$ cat src/rtl/cmos_frame_gen.sv
// Synthetic CMOS sensor frame source: vsync/href/data with programmable geometry, blanking and pattern.
// Optional checksum outputs (frame_sum, sum_valid) exist only when CMOS_FRAME_GEN_SUM_EN is defined.
module cmos_frame_gen #(
  parameter int ROW       = 720,
  parameter int COL       = 1024,
  parameter int BPP       = 2,
  parameter int DW        = 8,
  parameter int HBLANK    = 100,
  parameter int VSYNC_LEN = 101,
  parameter int VBP       = 16,
  parameter int VFP       = 16
) (
  input  logic          CLK,
  input  logic          RST,
  input  logic          start,
  input  logic          continuous,
  input  logic [1:0]    mode,
  input  logic [DW-1:0] const_val,
  output logic          cmos_vsyn,
  output logic          cmos_href,
  output logic [DW-1:0] cmos_data,
  output logic          busy,
`ifdef CMOS_FRAME_GEN_SUM_EN
  output logic [15:0]   frame_sum,
  output logic          sum_valid,
`endif
  output logic          frame_done
);
  localparam int LINE = COL * BPP;
  localparam int BW   = $clog2(LINE + 1);
  localparam int LW   = $clog2(ROW + 1);
  localparam int M1   = (VSYNC_LEN > HBLANK) ? VSYNC_LEN : HBLANK;
  localparam int M2   = (VBP > VFP) ? VBP : VFP;
  localparam int MAXC = (M1 > M2) ? M1 : M2;
  localparam int CW   = $clog2(MAXC + 1);

  localparam logic [BW-1:0] B_LAST   = BW'(LINE - 1);
  localparam logic [LW-1:0] L_LAST   = LW'(ROW - 1);
  localparam logic [CW-1:0] VS_LAST  = CW'(VSYNC_LEN - 1);
  localparam logic [CW-1:0] HB_LAST  = CW'(HBLANK - 1);
  localparam logic [CW-1:0] VBP_LAST = CW'(VBP - 1);
  localparam logic [CW-1:0] VFP_LAST = CW'(VFP - 1);

  typedef enum logic [2:0] {S_IDLE, S_VSYNC, S_VBP, S_HBL, S_ACT, S_VFP} state_t;

  state_t        state;
  logic [CW-1:0] cnt;
  logic [BW-1:0] b;
  logic [LW-1:0] l;
  logic [1:0]    mode_q;
  logic [DW-1:0] const_q;

  logic [BW-1:0] beat_nxt;
  logic [DW-1:0] data_nxt;
  logic          last_nxt;
  logic          enter_vs;
  logic          issue;

  function automatic logic [DW-1:0] pattern(input logic [BW-1:0] bb, input logic [LW-1:0] ll,
                                            input logic [1:0] m, input logic [DW-1:0] cv);
    logic [31:0] bi, li, s;
    bi = 32'(bb);
    li = 32'(ll);
    s  = bi + li;
    case (m)
      2'd0:    pattern = DW'(bi);
      2'd1:    pattern = DW'(s);
      2'd2:    pattern = cv;
      default: pattern = (bi[3] ^ li[3]) ? '1 : '0;
    endcase
  endfunction

  // issue: a data beat goes out on the next cycle; frame_done marks the final cycle of a frame
  always_comb begin
    beat_nxt = (state == S_ACT) ? b + BW'(1) : '0;
    data_nxt = pattern(beat_nxt, l, mode_q, const_q);
    last_nxt = (VFP == 0) && (l == L_LAST) && (beat_nxt == B_LAST);
    enter_vs = frame_done ? continuous : ((state == S_IDLE) && start);
    issue    = !frame_done && (((state == S_HBL) && (cnt == HB_LAST)) ||
                               ((state == S_ACT) && (b != B_LAST)));
  end

  always_ff @(posedge CLK) begin
    if (enter_vs) begin
      mode_q  <= mode;
      const_q <= const_val;
    end
  end

  always_ff @(posedge CLK) begin
    if (RST) begin
      state      <= S_IDLE;
      cnt        <= '0;
      b          <= '0;
      l          <= '0;
      cmos_vsyn  <= 1'b0;
      cmos_href  <= 1'b0;
      cmos_data  <= '0;
      busy       <= 1'b0;
      frame_done <= 1'b0;
    end else begin
      frame_done <= 1'b0;
      if (issue) begin
        b          <= beat_nxt;
        cmos_href  <= 1'b1;
        cmos_data  <= data_nxt;
        frame_done <= last_nxt;
      end
      if (enter_vs) begin
        state     <= S_VSYNC;
        cnt       <= '0;
        b         <= '0;
        l         <= '0;
        cmos_vsyn <= 1'b1;
        cmos_href <= 1'b0;
        busy      <= 1'b1;
      end else if (frame_done) begin
        state     <= S_IDLE;
        cmos_href <= 1'b0;
        busy      <= 1'b0;
      end else begin
        case (state)
          S_VSYNC:
            if (cnt == VS_LAST) begin
              cnt       <= '0;
              cmos_vsyn <= 1'b0;
              state     <= (VBP > 0) ? S_VBP : S_HBL;
            end else begin
              cnt <= cnt + CW'(1);
            end
          S_VBP:
            if (cnt == VBP_LAST) begin
              cnt   <= '0;
              state <= S_HBL;
            end else begin
              cnt <= cnt + CW'(1);
            end
          S_HBL:
            if (cnt == HB_LAST) begin
              cnt   <= '0;
              state <= S_ACT;
            end else begin
              cnt <= cnt + CW'(1);
            end
          S_ACT:
            if (b == B_LAST) begin
              cmos_href <= 1'b0;
              cnt       <= '0;
              if (l != L_LAST) begin
                l     <= l + LW'(1);
                state <= S_HBL;
              end else begin
                state      <= S_VFP;
                frame_done <= (VFP == 1);
              end
            end
          S_VFP: begin
            cnt        <= cnt + CW'(1);
            frame_done <= ((cnt + CW'(1)) == VFP_LAST);
          end
          default: ;
        endcase
      end
    end
  end

`ifdef CMOS_FRAME_GEN_SUM_EN
  // Accumulated at beat issue so the final beat is included when frame_done rises.
  always_ff @(posedge CLK) begin
    if (RST || enter_vs)
      frame_sum <= '0;
    else if (issue)
      frame_sum <= frame_sum + 16'(data_nxt);
  end

  assign sum_valid = frame_done;
`endif

endmodule

$ cat config.mk
export PLATFORM = ihp-sg13g2
export DESIGN_NAME = cmos_frame_gen
export DESIGN_NICKNAME = d
export VERILOG_FILES = /design/src/rtl/cmos_frame_gen.sv
export SDC_FILE = /design/constraint.sdc
export NUM_CORES = 1
export LEC_CHECK = 0
export ABC_AREA = 1
export BUFFER_PORTS_ARGS = -buffer_cell sg13g2_buf_4
export CAP_MARGIN = 0
export CORE_MARGIN = 20
export CORE_UTILIZATION = 58
export DETAILED_ROUTE_END_ITERATION = 8
export PLACE_DENSITY = 0.85
export REMOVE_ABC_BUFFERS = 1
export SLEW_MARGIN = 10
export SYNTH_ARGS = -nofsm -noshare
export SYNTH_HDL_FRONTEND = slang
export SYNTH_SLANG_ARGS = --single-unit
$ cat constraint.sdc
create_clock -name CLK -period 2.1 [get_ports CLK]
set_input_delay 0.63 -clock CLK [delete_from_list [all_inputs] [get_ports CLK]]
set_output_delay 0.63 -clock CLK [all_outputs]
set_load 0.05 [all_outputs]
==> flow_summary.yaml, run 1 <==
clock_network:
  cts_hold_buffers: 0
  cts_num_sinks: 54
  cts_buffer_depth: 2
  clkTransAtPathRegs_ns: 0.05
  numCtsBuffers: 9
  cts.htree.levels: 3
  cts_tree: "done"
  clkLatencyLatePin_ns: 0.23
  cts_root_buffer: "buf_4"
worst_hold_path:
  hp-class: "flop to flop"
final_layout:
  stdcell_count: 510
  final_common_cell: "inv_1"
  area_growth_pct: 19.0
  layout_common_cells: "inv_1 (58), tiehi (54), dfrbpq_1 (52), a21oi_1 (51), nor2_1 (47)"
  layout.nets: 524
  drive_gt1_share_pct: 10.4
  antennaDiodeCount: 0
logic_synthesis:
  ys.flop_type: "dfrbpq_1"
  yosysTopAreaCellShare_pct: 47.1
  synth_area_um2: 5620
  yosysSeqAreaShare_pct: 47.1
  ys_types: 29
  yosys_warnings: 1
  synthTopCellsByArea: "dfrbpq_1 (47%), a21oi_1 (8.2%), nor2_1 (6.2%), nand2_1 (5.9%), inv_1 (5.4%)"
  yosysTopAreaCell: "dfrbpq_1"
  avgSynthCellArea_um2: 14.1
  netlist_instances: 398
  ys_ff_latch: 54
worst_setup_path:
  path_delay_family: "simple AND/OR/NAND/NOR gates"
  cp_max_fo: 5
  cpMostUsedCell: "nor2_2"
  crit_arrival_ns: 2.04
  worstSetupEndpointType: "flop"
  critPathKind: "flop to flop"
  cp.required_ns: 2.20
  cp-start-kind: "flop"
  cp_num_buf_inv: 1
  slowest_stage: "dfrbpq_2"
  max_stage_delay_ns: 0.22
  path_cells: "nand3_1, nor2_2, nand2_2, nor2_2, nand2_2, nor2_2, nand2_2, nor2b_2, nand3_1, buf_2, nor2_2, nand3_1, nor2_2, nand2_2, nor2_2, nor2_1, nor3_1"
sta:
  fin_setup_tns_ns: 0
  finalSetupViolations: 0
  clock.fmax_mhz: 516
  layout_worst_path_cycle_share_pct: 92.3
  hold_viol_final: 0
  slew_viol_final: 0
  slew-limit-headroom_pct: 86.4
  drv_fanout: 0
  skew_ns: 0.00522
  fin_crit_ns: 1.94
  worst_slew_pin_slew_ns: 0.340
detailed_routing:
  first_iter_violations: 201
  detail-route-antenna-nets: 0
  routedWlPerCell_um: 20.8
  vias_per_cell: 5.84
  drt-pass1-iter-count: 5
  wirelength_mm: 10.6
  drc: 0
  via_count: 2980
placed_design:
  placed_cells: 489
  portBuffers: 25
  dp_hpwl_mm: 8.62
  place_congestion: 0.470
floorplanning:
  die_x_um: 138
  tap_cells: 0
  ios: 26
  initial_utilization_pct: 60.7
  placementRows: 25
  die_y_um: 138
  core-area_um2: 9250
  dieArea_um2: 19200
global_routing:
  grt_first_pass_wirelength_mm: 16.6
  antenna_found_initial: 0
  grt_overflow_total: 0
  grt_usage_pct: 7.54
  grt_pass1_vias: 2752
  grt_max_degree: 9
power:
  ir_drop_mv: 2.76
  p_sw_share_pct: 15.9
  pwr-share-comb_pct: 6.7
  clkPwrFrac_pct: 19.1
  netSwitchingPower_uw: 310
  internal_power_mw: 1.64
  power.density_nw_per_um2: 292
  seq_power_share_pct: 74.2
  total_leakage_power_nw: 189
status:
  status: "completed"
run:
  maxCapViolations: 0
## synthesized netlist by cell type, types with 2 or more instances
master	n
inv_1	56
dfrbpq_1	54
a21oi_1	51
nor2_1	48
nand2_1	46
o21ai_1	31
nor3_1	25
nand3_1	15
xnor2_1	11
mux2_1	8
a22oi_1	6
nand2_2	6
and2_1	5
nor2_2	5
nor2b_1	5
buf_2	4
buf_1	3
nor4_1	3
a221oi_1	2
nand2b_1	2
nand3b_1	2
nand4_1	2
xor2_1	2
## power by group through the flow
stage | sequential [mW] | clock, mW | combinational (mW)
after CTS | 1.45 | 0.383 | 0.128
after detailed placement | 1.47 | 0 | 0.127
after global routing | 1.45 | 0.417 | 0.146
after global placement | 1.47 | 0 | 0.123
after floorplan | 1.46 | 0 | 0.0818
final | 1.45 | 0.373 | 0.131
## worst register-to-register path, stage delays in order, from the launching register on
cell	delay [ns]
dfrbpq_2	0.22
nand3_1	0.16
nor2_2	0.12
nand2_2	0.07
nor2_2	0.09
nand2_2	0.07
nor2_2	0.09
nand2_2	0.08
nor2b_2	0.08
nand3_1	0.11
buf_2	0.12
nor2_2	0.08
nand3_1	0.13
nor2_2	0.11
nand2_2	0.07
nor2_2	0.08
nor2_1	0.04
nor3_1	0.09
## worst paths after layout
path | startpoint | endpoint | slack [ns] | cells after the start
worst max-delay path | b[0]$_SDFFE_PP0P_ | l[6]$_SDFFE_PP0P_ | 0.16 | 17
worst min-delay path | b[11]$_SDFFE_PP0P_ | b[11]$_SDFFE_PP0P_ | 0.29 | 2
worst max register to register | b[0]$_SDFFE_PP0P_ | l[6]$_SDFFE_PP0P_ | 0.16 | 17
worst min register to register | b[11]$_SDFFE_PP0P_ | b[11]$_SDFFE_PP0P_ | 0.29 | 2
## sequential cells by signal, summed over array words and instances (netlist names)
name        cells
cmos_href       1
mode_q          2
busy            1
b              12
state           3
cmos_vsyn       1
const_q         8
l              10
cnt             7
cmos_data       8
frame_done      1
## stage by stage
| step | utilization, % | hold WS (ns) | instance area (um^2) | worst slack [ns] | total power [mW] |
|---|---|---|---|---|---|
| floorplan | - | 0.259 | 5950 | 0.0396 | 1.55 |
| global placement | 69.7 | 0.282 | 6450 | 0.282 | 1.59 |
| finish | 72.2 | 0.292 | 6680 | 0.162 | 1.95 |
| CTS | 71.3 | 0.294 | 6600 | 0.0364 | 1.96 |
| detailed placement | 69.7 | 0.280 | 6450 | 0.0753 | 1.59 |
| global route | 72.2 | 0.306 | 6680 | -0.0207 | 2.01 |
## routing by layer
| layer | vias to the layer above | GRT usage [%] | wire length [um] |
|---|---|---|---|
| Metal1 | 1531 | - | - |
| Metal5 | - | 0 | 0 |
| Metal4 | 0 | 0.0483 | 448 |
| Metal3 | 108 | 11.4 | 4530 |
| Metal2 | 1341 | 19.8 | 5630 |
## what timing repair did
action,4_1_cts,5_1_grt
setup buffers,0,10
gates resized for setup,0,3
endpoints found under the setup margin,0,18
## final cells by class
type                            instances  area [um^2]
Sequential cell                        54         2650
Multi-Input combinational cell        280         2610
Fill cell                             449         2570
Timing Repair Buffer                   55          590
Tie cell                               54          392
Inverter                               56          305
Clock buffer                            9          131
Clock inverter                          2         10.9
## logic make-up (layout without fill, tap and decap cells)
group                     after synthesis  count (layout)  synth area share [%]
and+or+nand+nor                       169             169                  25.5
AOI/OAI and AO/OA                      90              90                  14.9
buffers and inverters                  63             122                  6.46
DFF                                    54              54                  47.1
xor gates and xnor gates               13              13                  3.36
muxes                                   8               8                  2.58
other                                   1              54                 0.129
Power figures use the tool's default switching activity.
==> inputs of run 2 (changes only) <==
--- a/config.mk
+++ b/config.mk
@@ -5,13 +5,12 @@
 export SDC_FILE = /design/constraint.sdc
 export NUM_CORES = 1
 export LEC_CHECK = 0
-export ABC_AREA = 1
 export BUFFER_PORTS_ARGS = -buffer_cell sg13g2_buf_4
 export CAP_MARGIN = 0
 export CORE_MARGIN = 20
 export CORE_UTILIZATION = 58
 export DETAILED_ROUTE_END_ITERATION = 8
-export PLACE_DENSITY = 0.85
+export PLACE_DENSITY = 0.84
 export REMOVE_ABC_BUFFERS = 1
 export SLEW_MARGIN = 10
 export SYNTH_ARGS = -nofsm -noshare
==> constraint.sdc (replaced) <==
create_clock -name CLK -period 1.95 [get_ports CLK]
set_input_delay 0.585 -clock CLK [delete_from_list [all_inputs] [get_ports CLK]]
set_output_delay 0.585 -clock CLK [all_outputs]
set_load 0.05 [all_outputs]
==> run 2 against run 1 <==
  * Global-route usage is essentially flat
  * Wire length grew 8.6%
  * First-iteration DRC count shrank 30%
  * Synthesized cell count grew 8.0%
  * Hold slack lost 0.0070 ns
  * Final cell count grew 1.2%
==> flow_summary.yaml, run 2 <==
sta:
  skew_ns: 0.00649
  rsz0062_at_grt: "false"
  slew-limit-headroom_pct: 82.1
  whs_ns: 0.285
  layout_worst_path_cycle_share_pct: 92.8
  finalSetupViolations: 0
  clock.fmax_mhz: 553
  drv_fanout: 0
  slew_viol_final: 0
  hold_viol_final: 0
  worst_slew_pin_slew_ns: 0.448
  fin_crit_ns: 1.81
  fin_setup_tns_ns: 0
  fin_ws_ns: 0.140
power:
  total_leakage_power_nw: 230
  clkPwrFrac_pct: 19.8
  power.density_nw_per_um2: 297
  netSwitchingPower_uw: 339
  p_sw_share_pct: 16.2
  seq_power_share_pct: 73.7
  ir_drop_mv: 6.46
  pwr-share-comb_pct: 6.6
  internal_power_mw: 1.76
clock_network:
  cts_resized: 0
  numCtsBuffers: 9
  cts_num_sinks: 54
  cts_buffer_depth: 2
  cts.htree.levels: 3
  cts_root_buffer: "buf_4"
  clkTransAtPathRegs_ns: 0.05
  cts_tree: "done"
  cts_hold_buffers: 0
  clkLatencyLatePin_ns: 0.24
  cts_setup_buffers: 0
final_layout:
  stdcell_area_um2: 7060
  drive_gt1_share_pct: 7.95
  largest_reg_flops: 12
  layout.nets: 530
  antennaDiodeCount: 0
  fin_util_pct: 69.3
  top_register: "b"
  reg.largest.list: "b (12), l (10)"
  area_growth_pct: 12.4
  layout_common_cells: "nor2_1 (57), dfrbpq_1 (54), tiehi (54), a21oi_1 (42), nand2_1 (41)"
  final_common_cell: "nor2_1"
logic_synthesis:
  ys.flop_type: "dfrbpq_1"
  synthTopCellsByArea: "dfrbpq_1 (42%), nor2_1 (6.6%), a21oi_1 (6.1%), o21ai_1 (4.9%), xnor2_1 (4.9%)"
  ys_ff_latch: 54
  ys_types: 33
  yosysMostFrequentCell: "nor2_1"
  yosysTopAreaCellShare_pct: 42.1
  yosys_warnings: 1
  yosysSeqAreaShare_pct: 42.1
  avgSynthCellArea_um2: 14.6
  yosysTopAreaCell: "dfrbpq_1"
  synthTopCellsByCount: "nor2_1 (57), dfrbpq_1 (54), a21oi_1 (42), nand2_1 (41), o21ai_1 (34)"
  netlist_instances: 430
  synth_area_um2: 6290
global_routing:
  grt_use_metal2_pct: 19.5
  antenna_found_initial: 0
  grtUsagemetal4_pct: 0
  grt_first_pass_wirelength_mm: 18.4
  grt_overflow_total: 0
  grt_max_degree: 9
  metal3_usage_pct: 11.6
  busiest_layer: "Metal2"
  grt_usage_pct: 7.55
  grt_pass1_vias: 3008
placed_design:
  place_congestion: 0.498
  pre_cts_slack_ns: 0.175
  dp_hpwl_mm: 9.14
  place_area_um2: 6910
  portBuffers: 25
floorplanning:
  die_x_um: 144
  ios: 26
  tap_cells: 0
  core-area_um2: 10200
  dieArea_um2: 20800
  placementRows: 26
  initial_utilization_pct: 61.7
  die_y_um: 144
worst_setup_path:
  cp.required_ns: 2.07
  critPathKind: "flop to flop"
  cp_max_fo: 7
  slowest_stage: "dfrbpq_1"
  cp-start-kind: "flop"
  crit_arrival_ns: 1.93
  max_stage_delay_ns: 0.26
  path_cells: "nand4_1, nor3_2, nand3_1, nor3_2, and4_1, nand4_1, xnor2_1, nor2_2"
  worstSetupEndpointType: "flop"
run:
  maxCapViolations: 0
worst_hold_path:
  hp-class: "flop to flop"
detailed_routing:
  vias_per_cell: 6.08
  drt-pass1-iter-count: 4
  detail-route-antenna-nets: 0
  first_iter_violations: 140
  drc: 0
  via_count: 3137
  wirelength_mm: 11.5
  routedWlPerCell_um: 22.3
status:
  status: "completed"
[run 2: final cells by class]
type                            instances  area, um^2
Multi-Input combinational cell        327        3220
Fill cell                             495        3130
Sequential cell                        54        2650
Timing Repair Buffer                   55         584
Tie cell                               54         392
Clock buffer                            9         131
Inverter                               15        81.6
Clock inverter                          2        10.9
[run 2: worst paths after layout]
path | startpoint | endpoint | slack (ns) | cells after the start
setup / recovery | b[2]$_SDFFE_PP0P_ | l[9]$_SDFFE_PP0P_ | 0.14 | 8
hold / removal | b[11]$_SDFFE_PP0P_ | b[11]$_SDFFE_PP0P_ | 0.29 | 2
hold reg to reg | b[11]$_SDFFE_PP0P_ | b[11]$_SDFFE_PP0P_ | 0.29 | 2
setup reg to reg | b[2]$_SDFFE_PP0P_ | l[9]$_SDFFE_PP0P_ | 0.14 | 8
[run 2: logic make-up (layout without fill, tap and decap cells)]
| group | count (synthesis) | in the layout | share of synthesized area [%] |
|---|---|---|---|
| and+or+nand+nor | 190 | 190 | 26.1 |
| DFF | 54 | 54 | 42.1 |
| buffers and inverters | 48 | 81 | 6.61 |
| muxes | 13 | 13 | 3.75 |
| xor gates and xnor gates | 28 | 28 | 6.47 |
| other | 1 | 54 | 0.115 |
| AOI/OAI and AO/OA | 96 | 96 | 14.9 |
[run 2: power groups by stage]
stage / Sequential, mW / Combinational, mW / Clock [mW]
detailed placement: 1.57 / 0.135 / 0
global placement: 1.57 / 0.132 / 0
floorplan: 1.57 / 0.0760 / 0
finish: 1.54 / 0.138 / 0.414
global route: 1.54 / 0.152 / 0.467
CTS: 1.54 / 0.136 / 0.423
[run 2: critical path, delay by kind of cell (launching register included)]
kind | cells | cell delay, ns
xor gates and xnor gates | 1 | 0.13
DFF | 1 | 0.26
and+or+nand+nor | 7 | 1.29
[run 2: routing by layer]
layer	part of all wire, %	routed length [um]	up-vias
Metal5	0	0	-
Metal4	4.6	524	0
Metal3	43	4980	101
Metal2	52	6010	1416
Metal1	-	-	1620
[run 2: metrics by stage]
step / instances / power [mW]
floorplan: 450 / 1.65
global placement: 504 / 1.70
detailed placement: 504 / 1.70
CTS: 515 / 2.10
global route: 516 / 2.16
finish: 516 / 2.10
